`src/rtl/sw_pkg.sv`:
```
// Shared constants and helpers for the switch debounce stage.
// Default sizing matches the 4-bit register pipeline board.
package sw_pkg;

  localparam int SW_WIDTH        = 4;
  localparam int SW_TICK_DIV     = 125000;
  localparam int SW_STABLE_TICKS = 10;

  // Counter must hold 0..STABLE_TICKS-1 plus headroom for the compare.
  function automatic int cnt_w(input int stable);
    return $clog2(stable + 1);
  endfunction

endpackage

```
`src/rtl/tick_gen.sv`:
```
// Free-running prescaler: registered one-cycle tick every TICK_DIV clocks.
// Used as the clock enable for the debounce counters and similar blocks.
module tick_gen #(
  parameter int TICK_DIV = 125000
) (
  input  logic clk,
  input  logic rst_n,
  output logic tick
);

  localparam int W = $clog2(TICK_DIV);
  localparam logic [W-1:0] LAST = W'(TICK_DIV - 1);

  logic [W-1:0] cnt_q, cnt_d;
  logic         tick_q, tick_d;

  always_comb begin
    cnt_d  = (cnt_q == LAST) ? '0 : cnt_q + W'(1);
    tick_d = (cnt_q == LAST);
  end

  always_ff @(posedge clk or negedge rst_n) begin
    if (!rst_n) begin
      cnt_q  <= '0;
      tick_q <= 1'b0;
    end else begin
      cnt_q  <= cnt_d;
      tick_q <= tick_d;
    end
  end

  assign tick = tick_q;

endmodule

```
`src/rtl/sw_debounce.sv`:
```
// Switch conditioning: 2-flop sync + per-bit tick-based stability filter.
// Define SW_DEBOUNCE_EDGE_EN to add per-bit rise/fall pulse outputs.
module sw_debounce
  import sw_pkg::*;
#(
  parameter int WIDTH        = SW_WIDTH,
  parameter int TICK_DIV     = SW_TICK_DIV,
  parameter int STABLE_TICKS = SW_STABLE_TICKS
) (
  input  logic             clk,
  input  logic             rst_n,
  input  logic [WIDTH-1:0] sw_raw,
  output logic [WIDTH-1:0] d_out,
  output logic             changed,
  output logic             tick
`ifdef SW_DEBOUNCE_EDGE_EN
  ,
  output logic [WIDTH-1:0] rise,
  output logic [WIDTH-1:0] fall
`endif
);

  localparam int CW = cnt_w(STABLE_TICKS);
  localparam logic [CW-1:0] CMAX = CW'(STABLE_TICKS - 1);

  logic [WIDTH-1:0] s1_q, s2_q;
  logic [WIDTH-1:0] d_q, d_d;
  logic [WIDTH-1:0] upd;
  logic             chg_q, chg_d;

  tick_gen #(
    .TICK_DIV(TICK_DIV)
  ) u_tick (
    .clk  (clk),
    .rst_n(rst_n),
    .tick (tick)
  );

  always_ff @(posedge clk or negedge rst_n) begin
    if (!rst_n) begin
      s1_q <= '0;
      s2_q <= '0;
    end else begin
      s1_q <= sw_raw;
      s2_q <= s1_q;
    end
  end

  for (genvar i = 0; i < WIDTH; i++) begin : g_bit
    logic [CW-1:0] cnt_q, cnt_d;
    logic          differ;

    assign differ = (s2_q[i] != d_q[i]);
    assign upd[i] = differ && tick && (cnt_q == CMAX);

    // Any cycle back at the accepted level restarts the hold count.
    always_comb begin
      cnt_d = cnt_q;
      if (!differ || upd[i]) cnt_d = '0;
      else if (tick)         cnt_d = cnt_q + CW'(1);
    end

    always_ff @(posedge clk or negedge rst_n) begin
      if (!rst_n) cnt_q <= '0;
      else        cnt_q <= cnt_d;
    end
  end

  always_comb begin
    d_d   = d_q ^ upd;
    chg_d = |upd;
  end

  always_ff @(posedge clk or negedge rst_n) begin
    if (!rst_n) begin
      d_q   <= '0;
      chg_q <= 1'b0;
    end else begin
      d_q   <= d_d;
      chg_q <= chg_d;
    end
  end

  assign d_out   = d_q;
  assign changed = chg_q;

`ifdef SW_DEBOUNCE_EDGE_EN
  logic [WIDTH-1:0] rise_q, fall_q;

  always_ff @(posedge clk or negedge rst_n) begin
    if (!rst_n) begin
      rise_q <= '0;
      fall_q <= '0;
    end else begin
      rise_q <= upd & s2_q;
      fall_q <= upd & ~s2_q;
    end
  end

  assign rise = rise_q;
  assign fall = fall_q;
`else
  // Without edge outputs, changed alone marks an update.
`endif

endmodule

```
`config.mk`:
```
export PLATFORM = ihp-sg13g2
export DESIGN_NAME = sw_debounce
export DESIGN_NICKNAME = d
export VERILOG_FILES = /design/src/rtl/sw_pkg.sv /design/src/rtl/tick_gen.sv /design/src/rtl/sw_debounce.sv
export SDC_FILE = /design/constraint.sdc
export NUM_CORES = 1
export LEC_CHECK = 0
export BUFFER_PORTS_ARGS = -buffer_cell sg13g2_buf_2
export CAP_MARGIN = 0
export CORE_ASPECT_RATIO = 0.8
export CORE_MARGIN = 22
export CORE_UTILIZATION = 63
export CTS_CLUSTER_SIZE = 6
export DETAILED_ROUTE_END_ITERATION = 10
export GPL_TIMING_DRIVEN = 1
export HOLD_SLACK_MARGIN = 0.1
export PLACE_DENSITY = 0.92
export REMOVE_ABC_BUFFERS = 1
export SETUP_SLACK_MARGIN = 0.15
export SLEW_MARGIN = 0
export SYNTH_ARGS = -nofsm -noshare
export SYNTH_HDL_FRONTEND = slang
export SYNTH_SLANG_ARGS = --single-unit
```
`constraint.sdc`:
```
create_clock -name clk -period 1.8 [get_ports clk]
set_input_delay 0.09 -clock clk [delete_from_list [all_inputs] [get_ports clk]]
set_output_delay 0.09 -clock clk [all_outputs]
set_load 0.02 [all_outputs]
```
==> results.py, run 1 <==
metrics = {
    "placement": {
        "gp_congestion": 0.465,
        "dp_hpwl_um": 3880,
        "port_buffers": 11,
    },
    "worst_setup_path": {
        "cp.required_ns": 1.89,
        "worst_setup_path_end_kind": "flip-flop",
        "crit_path_start_kind": "flip-flop",
        "r2r_cells": 4,
        "crit_type": "flip-flop to flip-flop",
        "reg2reg_setup_slack_ns": 0.56,
        "cp_max_fo": 6,
        "r2r-end": "u_tick.cnt_q[16]",
        "reg2reg_from": "u_tick.cnt_q[0]",
        "worstPathArrival_ns": 1.33,
    },
    "global_routing": {
        "grt_pass1_wl_um": 8920,
        "antenna_found_initial": 0,
        "overflow": 0,
        "grt_start_max_net_pins": 9,
        "grt_use_total_pct": 5.77,
        "grt_pass1_vias": 1406,
    },
    "floorplan": {
        "die_h_um": 112,
        "core_region_area_um2": 5460,
        "fp.dieArea_um2": 14500,
        "taps": 0,
        "start_util_pct": 66.8,
        "fp-row-count": 17,
        "die_w_um": 129,
        "ios": 12,
    },
    "synth": {
        "synth_cells": 174,
        "ys_warn_count": 1,
        "ys_seq_elements": 47,
        "synth_area_um2": 3650,
        "ys_seq_area_share_pct": 63.1,
        "syn_avg_cell_area_um2": 21.0,
        "yosysUniqueCellTypes": 20,
    },
    "drt": {
        "firstDrtPassIters": 4,
        "routed.top_layer": "Metal4",
        "wl_metal2_um": 3230,
        "via_per_inst": 6.49,
        "wl_metal3_um": 1990,
        "drc": 0,
        "ant_nets": 0,
        "dr_wl_metal4_um": 165,
        "wl_per_cell_um": 25.9,
        "wl_um": 5390,
        "vias": 1349,
        "drtIter0Drc": 75,
    },
    "pwr": {
        "power.density_nw_per_um2": 458,
        "power.static_leakage_nw": 114,
        "max-vdd-ir-drop_v": 0.00210,
    },
    "cts": {
        "cts_tree": "built",
        "numCtsBuffers": 9,
        "cts_sinks": 47,
        "clock_tree.root_cell": "buf_4",
        "htree_levels": 3,
        "insertion_delay_ns": 0.23,
        "path_clk_slew_ns": 0.05,
        "clockBufferDepth": 2,
    },
    "final_layout": {
        "filler_cell_count": 213,
        "n_antenna_cell": 0,
        "utilization_pct": 73.7,
        "syn2layout_area_growth_pct": 10.2,
        "drive_gt1_share_pct": 10.1,
        "final_nets": 215,
    },
    "sta": {
        "fin_tns_setup_ns": 0,
        "clock_skew_ns": 0.00439,
        "fmax_mhz": 810,
        "rsz0062_at_grt": "no",
        "drv_fanout": 0,
        "setup_viol": 0,
        "finalCritPeriodShare_pct": 68.6,
        "maxSlewViolCount": 0,
        "hold_viol": 0,
        "period_minus_slack_ns": 1.24,
        "maxSlewHeadroom_pct": 86.5,
        "worstMarginPinSlew_ns": 0.339,
    },
    "worst_hold_path": {
        "hold_depth": 0,
        "holdCritPathClass": "flip-flop to flip-flop",
        "worstHoldEndpoint": "s2_q[0]",
        "holdCritStartpoint": "s1_q[0]",
    },
    "run": {
        "drv_cap": 0,
    },
    "run_status": {
        "status": "completed",
    },
}
==> worst max-delay path, cell delays in order (launching register included) <==
cell and delay (ns):
dfrbpq_1 0.25, nand4_1 0.30, or4_1 0.31, or3_1 0.14, a21oi_1 0.10
==> worst max path at each step <==
stage | to | depth (start not counted) | slack [ns] | startpoint
after floorplan | u_tick.cnt_q[16] | 4 | 0.76 | u_tick.cnt_q[0]
after global placement | d_out[2] | 4 | 0.67 | u_tick.tick
after detailed placement | u_tick.cnt_q[16] | 4 | 0.62 | u_tick.cnt_q[0]
after CTS | d_out[2] | 4 | 0.61 | u_tick.tick
after global routing | u_tick.cnt_q[16] | 4 | 0.48 | u_tick.cnt_q[0]
final | u_tick.cnt_q[16] | 4 | 0.56 | u_tick.cnt_q[0]
==> repair_timing <==
item                                   in CTS  in global routing
hold buffers                                5                  0
endpoints found under the hold margin       6                  0
setup buffers                               0                  0
gates resized for setup                     0                  0
==> cells in the mapped netlist, drive strengths merged <==
library cell   n  area [um^2]
nand2b         8         72.6
xor2          12          174
or3            1         12.7
nor2          15          109
nor4           4         54.4
nand2         14          102
nor2b          5         45.4
nor3           9         81.6
buf            1         9.07
o21ai          9         81.6
nand4          6         65.3
or4            1         14.5
a21oi          5         45.4
dfrbpq        47         2300
and4           2         29.0
nand3         10         90.7
xnor2         19          276
inv            2         10.9
mux2           4         72.6
==> flip-flops by register name, summed over array words and instances, names as in the netlist <==
| name | cells |
|---|---|
| u_tick.cnt_q | 17 |
| g_bit.cnt_q | 16 |
| d_out | 4 |
| s1_q | 4 |
| s2_q | 4 |
| changed | 1 |
| u_tick.tick | 1 |
==> power by group <==
| group | internal, W | total (W) | switching [W] |
|---|---|---|---|
| registers | 0.00140 | 0.00140 | 0.00000223 |
| clock network | 0.000185 | 0.000405 | 0.000220 |
| logic | 0.0000139 | 0.0000329 | 0.0000189 |
==> placed cells by master, fill, tap and decap left out, drive strengths merged <==
cell	Yosys	layout
nand3	10	10
dfrbpq	47	47
nand4	6	6
or4	1	1
nor3	9	9
and4	2	2
mux2	4	4
buf	1	29
nand2b	8	8
inv	2	3
nor2b	5	5
nor2	15	15
nand2	14	14
nor4	4	4
dlygate4sd3	0	5
xor2	12	12
a21oi	5	5
or3	1	1
o21ai	9	9
xnor2	19	19
==> through the flow <==
step / area (um^2) / total power, W / std cells / hold slack, ns / worst slack, ns
after global routing: 4020 / 0.00189 / 208 / 0.199 / 0.480
after CTS: 4020 / 0.00184 / 208 / 0.197 / 0.608
after floorplan: 3640 / 0.00143 / 173 / 0.122 / 0.762
after global placement: 3800 / 0.00145 / 193 / 0.181 / 0.670
final: 4020 / 0.00184 / 208 / 0.193 / 0.565
after detailed placement: 3800 / 0.00145 / 193 / 0.181 / 0.616
==> per-layer routing <==
layer	vias to the layer above	GRT usage [%]
Metal1	704	-
Metal2	606	15.8
Metal3	39	7.99
Metal4	0	0.229
Metal5	-	0
==> cell type report <==
| cell class | instances | area [um^2] | area share, % |
|---|---|---|---|
| clock buffer | 9 | 131 | 3.25 |
| clock inverter | 1 | 5.44 | 0.135 |
| timing repair buffer | 25 | 247 | 6.13 |
| inverter | 2 | 10.9 | 0.271 |
| sequential | 47 | 2300 | 57.2 |
| multi-input combinational | 124 | 1330 | 33.0 |
==> cell families after synthesis <==
group	Yosys count	synth area share, %
simple gates	75	18.5
flops	47	63.1
xor+xnor	31	12.3
compound gates	14	3.48
mux	4	1.99
buf+inv	3	0.547
No activity file was read; power rests on OpenSTA's default activity.
==> inputs of run 2 (changes only) <==
- CORE_UTILIZATION: 63 -> 53
- PLACE_DENSITY: 0.92 -> 0.83
- clock period: 1.8 -> 1 ns (I/O delays scaled with it)
==> run 2 against run 1 <==
Against the previous run: non-clock buffer count up 46; final cell count increased by 22%; die area rose by 12%; worst hold slack better by 0.0028 ns; sequential cell count unchanged; first-iteration DRC count is 9.3% lower; wire length is 11% higher; combinational power is 81% higher; sequential share of layout area fell by 6.8 points; register-to-register slack worse by 0.54 ns; sequential power increased by 81%; largest cell class unchanged.
==> results.py, run 2 (synthesis gave the netlist of run 1 again) <==
metrics = {
    "worst_setup_path": {
        "critical_path_depth": 5,
        "reg2reg_setup_slack_ns": 0.03,
        "crit_chain": "nor4_2 -> nand4_1 -> nor4_2 -> buf_2 -> a21oi_1",
        "cp_num_buf_inv": 1,
        "crit_path_end": "u_tick.cnt_q[16]",
        "r2r-end": "u_tick.cnt_q[16]",
        "cpMostUsedCell": "nor4_2",
        "critical-path-top-delay-family": "simple AND/OR/NAND/NOR gates",
        "worstPathArrival_ns": 1.08,
        "crit_path_start_kind": "flip-flop",
        "worst_setup_path_end_kind": "flip-flop",
        "crit_type": "flip-flop to flip-flop",
        "slowest_delay_ns": 0.20,
        "r2r_cells": 5,
        "cp.required_ns": 1.10,
        "reg2reg_from": "u_tick.cnt_q[8]",
        "cp_max_fo": 6,
        "cp_slowest_cell": "dfrbpq_2",
        "critPathLaunch": "u_tick.cnt_q[8]",
    },
    "sta": {
        "maxSlewViolCount": 0,
        "worstMarginPinSlew_ns": 0.271,
        "clock_skew_ns": 0.00451,
        "period_minus_slack_ns": 0.974,
        "drv_fanout": 0,
        "fin_ws_ns": 0.0258,
        "setup_viol": 0,
        "fmax_mhz": 1030,
        "hold_viol": 0,
        "finalCritPeriodShare_pct": 97.4,
        "whs_ns": 0.196,
        "rsz0062_at_grt": "yes",
        "maxSlewHeadroom_pct": 89.2,
    },
    "cts": {
        "clockBufferDepth": 2,
        "numCtsBuffers": 9,
        "cts_sinks": 47,
        "clock_tree.root_cell": "buf_4",
        "insertion_delay_ns": 0.22,
        "htree_levels": 3,
        "cts_tree": "built",
        "path_clk_slew_ns": 0.04,
    },
    "pwr": {
        "seqPwrFrac_pct": 77.0,
        "share_comb_of_total_power_pct": 1.8,
        "power.density_nw_per_um2": 715,
        "power.static_leakage_nw": 158,
        "max-vdd-ir-drop_v": 0.00539,
        "netSwitchingPower_w": 0.000405,
        "power.internal_w": 0.00289,
        "swShare_pct": 12.3,
        "p_clk_share_pct": 21.2,
    },
    "final_layout": {
        "syn2layout_area_growth_pct": 26.1,
        "largest_register_ffs": 17,
        "largestRegisters": "u_tick.cnt_q: 17 flops, g_bit.cnt_q: 16 flops",
        "top_register": "u_tick.cnt_q",
        "layout_common_cells": "dfrbpq_1, buf_1, buf_2",
        "final_nets": 261,
        "finalNonFillerCells": 254,
        "drive_gt1_share_pct": 28.7,
        "n_antenna_cell": 0,
    },
    "placement": {
        "dpl_worst_slack_ns": -0.0462,
        "gp_congestion": 0.474,
        "port_buffers": 11,
        "dp_hpwl_um": 4190,
        "post-place-cells": 215,
    },
    "drt": {
        "ant_nets": 0,
        "drtIter0Drc": 68,
        "firstDrtPassIters": 4,
        "via_per_inst": 5.80,
        "wl_per_cell_um": 23.5,
        "vias": 1472,
        "wl_um": 5970,
        "drc": 0,
    },
    "global_routing": {
        "grt_start_max_net_pins": 9,
        "grt_use_total_pct": 5.16,
        "overflow": 0,
        "grt_pass1_vias": 1572,
        "antenna_found_initial": 0,
        "grt_pass1_wl_um": 9270,
    },
    "floorplan": {
        "die_w_um": 137,
        "ios": 12,
        "start_util_pct": 54.8,
        "fp.dieArea_um2": 16200,
        "fp-row-count": 19,
        "taps": 0,
        "die_h_um": 118,
        "core_region_area_um2": 6650,
    },
    "run_status": {
        "status": "completed",
    },
    "worst_hold_path": {
        "holdCritPathClass": "flip-flop to flip-flop",
    },
    "run": {
        "drv_cap": 0,
    },
}
## run 2: cell count changes in the layout (fill, tap and decap cells not counted), sizes merged
cell,change
buf,+46
## run 2: worst min path at each step
stage / startpoint / end / slack, ns / cells past startpoint
floorplan: sw_raw[0] / s1_q[0] / 0.08 / 0
global placement: sw_raw[0] / s1_q[0] / 0.14 / 1
CTS: s1_q[1] / s2_q[1] / 0.20 / 0
finish: s1_q[0] / s2_q[0] / 0.20 / 0
detailed placement: sw_raw[2] / s1_q[2] / 0.14 / 1
global route: s1_q[0] / s2_q[0] / 0.20 / 0
## run 2: cell type report
type                            instances  area [um^2]
Fill cell                             293         2050
Timing Repair Buffer                   71          673
Clock buffer                            9          131
Sequential cell                        47         2320
Multi-Input combinational cell        124         1460
Clock inverter                          1         5.44
Inverter                                2         10.9
## run 2: per-stage QoR
stage / utilization [%] / power (W) / instance area (um^2) / TNS (ns)
CTS: 65.7 / 0.00331 / 4370 / 0
finish: 69.2 / 0.00329 / 4600 / 0
global placement: 59.6 / 0.00260 / 3970 / 0
global route: 69.2 / 0.00337 / 4600 / -0.0899
detailed placement: 59.6 / 0.00261 / 3970 / -0.306
floorplan: - / 0.00257 / 3640 / -0.0378
## run 2: what timing repair did
action                                  in CTS  in global routing
gates resized for setup                     28                 27
endpoints found under the setup margin      26                 29
hold endpoints to repair                     5                  0
pin swaps                                   16                 28
hold buffers                                 5                  0
gates cloned                                 0                  0
setup buffers                                8                 16
## run 2: layer usage
layer,wire length [um],global-route usage (%),up-vias,part of all wire [%]
Metal4,57,0.0869,0,0.96
Metal1,-,-,800,-
Metal5,0,0,-,0
Metal3,2270,7.50,16,38
Metal2,3630,13.8,656,61
## run 2: worst register-to-register path, stage delays in order (launching register included)
cell	delay (ns)
dfrbpq_2	0.20
nor4_2	0.16
nand4_1	0.16
nor4_2	0.15
buf_2	0.15
a21oi_1	0.04
## run 2: power by group through the flow
stage                      logic (W)  clock network (W)  registers, W
after CTS                  0.0000590           0.000720       0.00253
final                      0.0000594           0.000699       0.00253
after global routing       0.0000647           0.000780       0.00253
after global placement     0.0000441                  0       0.00256
after floorplan           0.00000913                  0       0.00256
after detailed placement   0.0000472                  0       0.00256
==> inputs of run 3 (changes only) <==
- CORE_ASPECT_RATIO: 0.8 -> 0.75
==> run 3 against run 2 <==
Against the previous run: global-route usage up 0.055 points; largest power group unchanged; cell area about the same; maximum frequency down 4.3%; first-iteration DRC count up 21%; sequential power about the same; combinational power up 9.8%; worst hold slack worse by 0.0038 ns; the flow now finishes with violations (negative setup slack); sequential cell count unchanged.
==> results.py, run 3 (synthesis gave the netlist of run 1 again) <==
metrics = {
    "run_status": {
        "status": "finished with violations",
        "violations": "negative setup slack",
    },
    "final_layout": {
        "utilization_pct": 70.8,
        "largest_register_ffs": 17,
        "largestRegisters": "u_tick.cnt_q: 17 flops, g_bit.cnt_q: 16 flops",
        "final_common_cell": "buf_1",
        "final_nets": 258,
        "syn2layout_area_growth_pct": 26.2,
        "top_register": "u_tick.cnt_q",
        "drive_gt1_share_pct": 25.9,
        "n_antenna_cell": 0,
        "layout_common_cells": "buf_1, dfrbpq_1, xnor2_1",
    },
    "pwr": {
        "finalPower_w": 0.00332,
        "power.internal_w": 0.00289,
        "seqPwrFrac_pct": 76.3,
        "share_comb_of_total_power_pct": 2.0,
        "swShare_pct": 12.8,
        "p_clk_share_pct": 21.7,
        "max-vdd-ir-drop_v": 0.00563,
        "netSwitchingPower_w": 0.000426,
        "power.static_leakage_nw": 151,
        "power.density_nw_per_um2": 720,
    },
    "floorplan": {
        "die_w_um": 140,
        "fp.dieArea_um2": 16200,
        "die_h_um": 116,
        "taps": 0,
        "fp-row-count": 18,
        "start_util_pct": 56.1,
        "ios": 12,
        "core_region_area_um2": 6500,
    },
    "worst_hold_path": {
        "holdCritStartpoint": "s1_q[0]",
        "worstHoldEndpoint": "s2_q[0]",
        "holdCritPathClass": "flip-flop to flip-flop",
        "hold_depth": 0,
    },
    "worst_setup_path": {
        "worstPathArrival_ns": 1.11,
        "slowest_delay_ns": 0.21,
        "worst_setup_path_end_kind": "flip-flop",
        "cp.required_ns": 1.09,
        "reg2reg_from": "u_tick.cnt_q[12]",
        "crit_type": "flip-flop to flip-flop",
        "crit_chain": "buf_8 -> buf_8 -> nand3_1 -> nor4_2 -> xnor2_1 -> nor2_1",
        "cp_num_buf_inv": 2,
        "cp_slowest_cell": "dfrbpq_2",
        "r2r-end": "u_tick.cnt_q[14]",
        "cp_max_fo": 4,
        "r2r_cells": 6,
        "reg2reg_setup_slack_ns": -0.02,
        "crit_path_start_kind": "flip-flop",
        "critical-path-top-delay-family": "simple AND/OR/NAND/NOR gates",
        "cpMostUsedCell": "buf_8",
    },
    "placement": {
        "dp_hpwl_um": 4090,
        "gp_congestion": 0.488,
        "port_buffers": 11,
    },
    "cts": {
        "insertion_delay_ns": 0.23,
        "clock_tree.root_cell": "buf_4",
        "cts_sinks": 47,
        "cts_tree": "built",
        "numCtsBuffers": 9,
        "path_clk_slew_ns": 0.05,
        "clockBufferDepth": 2,
        "htree_levels": 3,
    },
    "global_routing": {
        "gr-usage-metal3_pct": 7.75,
        "grt_busiest_layer": "Metal2",
        "overflow": 0,
        "antenna_found_initial": 0,
        "grtUsagemetal2_pct": 13.5,
        "grt_use_total_pct": 5.22,
        "grt_pass1_vias": 1558,
        "grt_pass1_wl_um": 9420,
        "grt_start_max_net_pins": 9,
        "use_metal4_pct": 0.283,
    },
    "sta": {
        "whs_ns": 0.192,
        "setup_viol": 2,
        "period_minus_slack_ns": 1.02,
        "clock_skew_ns": 0.00725,
        "drv_fanout": 0,
        "finalCritPeriodShare_pct": 102,
        "rsz0062_at_grt": "yes",
        "fmax_mhz": 983,
        "maxSlewHeadroom_pct": 90.1,
        "hold_viol": 0,
        "fin_tns_setup_ns": -0.0273,
        "maxSlewViolCount": 0,
        "fin_ws_ns": -0.0175,
        "worstMarginPinSlew_ns": 0.248,
    },
    "drt": {
        "drc": 0,
        "ant_nets": 0,
        "vias": 1534,
        "firstDrtPassIters": 4,
        "wl_per_cell_um": 24.9,
        "drtIter0Drc": 82,
        "via_per_inst": 6.11,
        "wl_um": 6240,
    },
    "run": {
        "drv_cap": 0,
    },
}
## run 3: cell count changes in the layout (fill, tap and decap cells not counted), moves of 3 or more
cell	change
nand2_1	+3
nand2_2	-3
buf_2	-9
buf_8	+3
## run 3: cell type report
| type | instances | area, um^2 |
|---|---|---|
| flip-flops and latches | 47 | 2320 |
| fillers | 275 | 1900 |
| multi-input cells | 124 | 1440 |
| repair buffers | 68 | 691 |
| clock buffers | 9 | 131 |
| inverters | 2 | 10.9 |
| clock inverters | 1 | 5.44 |
## run 3: worst register-to-register path, delay by kind of cell, from the launching register on
family	cells	stage delay (ns)
buf+inv	2	0.14
flops	1	0.21
xor+xnor	1	0.13
simple gates	3	0.42
## run 3: worst max-delay path by stage
stage,depth (start not counted),to,slack [ns],from
after floorplan,4,u_tick.cnt_q[16],-0.04,u_tick.cnt_q[0]
after global placement,5,u_tick.cnt_q[6],0.05,u_tick.cnt_q[8]
after detailed placement,5,g_bit[2].cnt_q[3],0.01,u_tick.tick
after CTS,4,u_tick.cnt_q[16],0.06,u_tick.cnt_q[3]
after global routing,6,u_tick.cnt_q[15],-0.07,u_tick.cnt_q[0]
final,6,u_tick.cnt_q[14],-0.02,u_tick.cnt_q[12]
## run 3: power by group through the flow
stage               clock [W]  sequential [W]  combinational (W)
floorplan                   0         0.00256         0.00000913
global placement            0         0.00256          0.0000493
detailed placement          0         0.00256          0.0000519
CTS                  0.000729         0.00253          0.0000639
global route         0.000797         0.00253          0.0000705
finish               0.000720         0.00253          0.0000652
## run 3: what timing repair did
| action | 4_1_cts | 5_1_grt |
|---|---|---|
| setup buffers | 8 | 13 |
| hold buffers | 5 | 0 |
| hold endpoints to repair | 7 | 0 |
| gates resized for setup | 24 | 25 |
| setup endpoints to repair | 23 | 19 |
| pin swaps | 16 | 32 |
## run 3: stage by stage
step | setup WS (ns) | instances | instance area, um^2
2_1_floorplan | -0.0378 | 173 | 3640
3_3_place_gp | 0.0500 | 215 | 3980
3_5_place_dp | 0.00957 | 215 | 3980
4_1_cts | 0.0580 | 238 | 4370
5_1_grt | -0.0667 | 251 | 4600
6_report | -0.0175 | 251 | 4600
## run 3: layer usage
layer   up-vias  routed length [um]
Metal1      799                   -
Metal5        -                  21
Metal2      684                3560
Metal3       49                2340
Metal4        2                 327
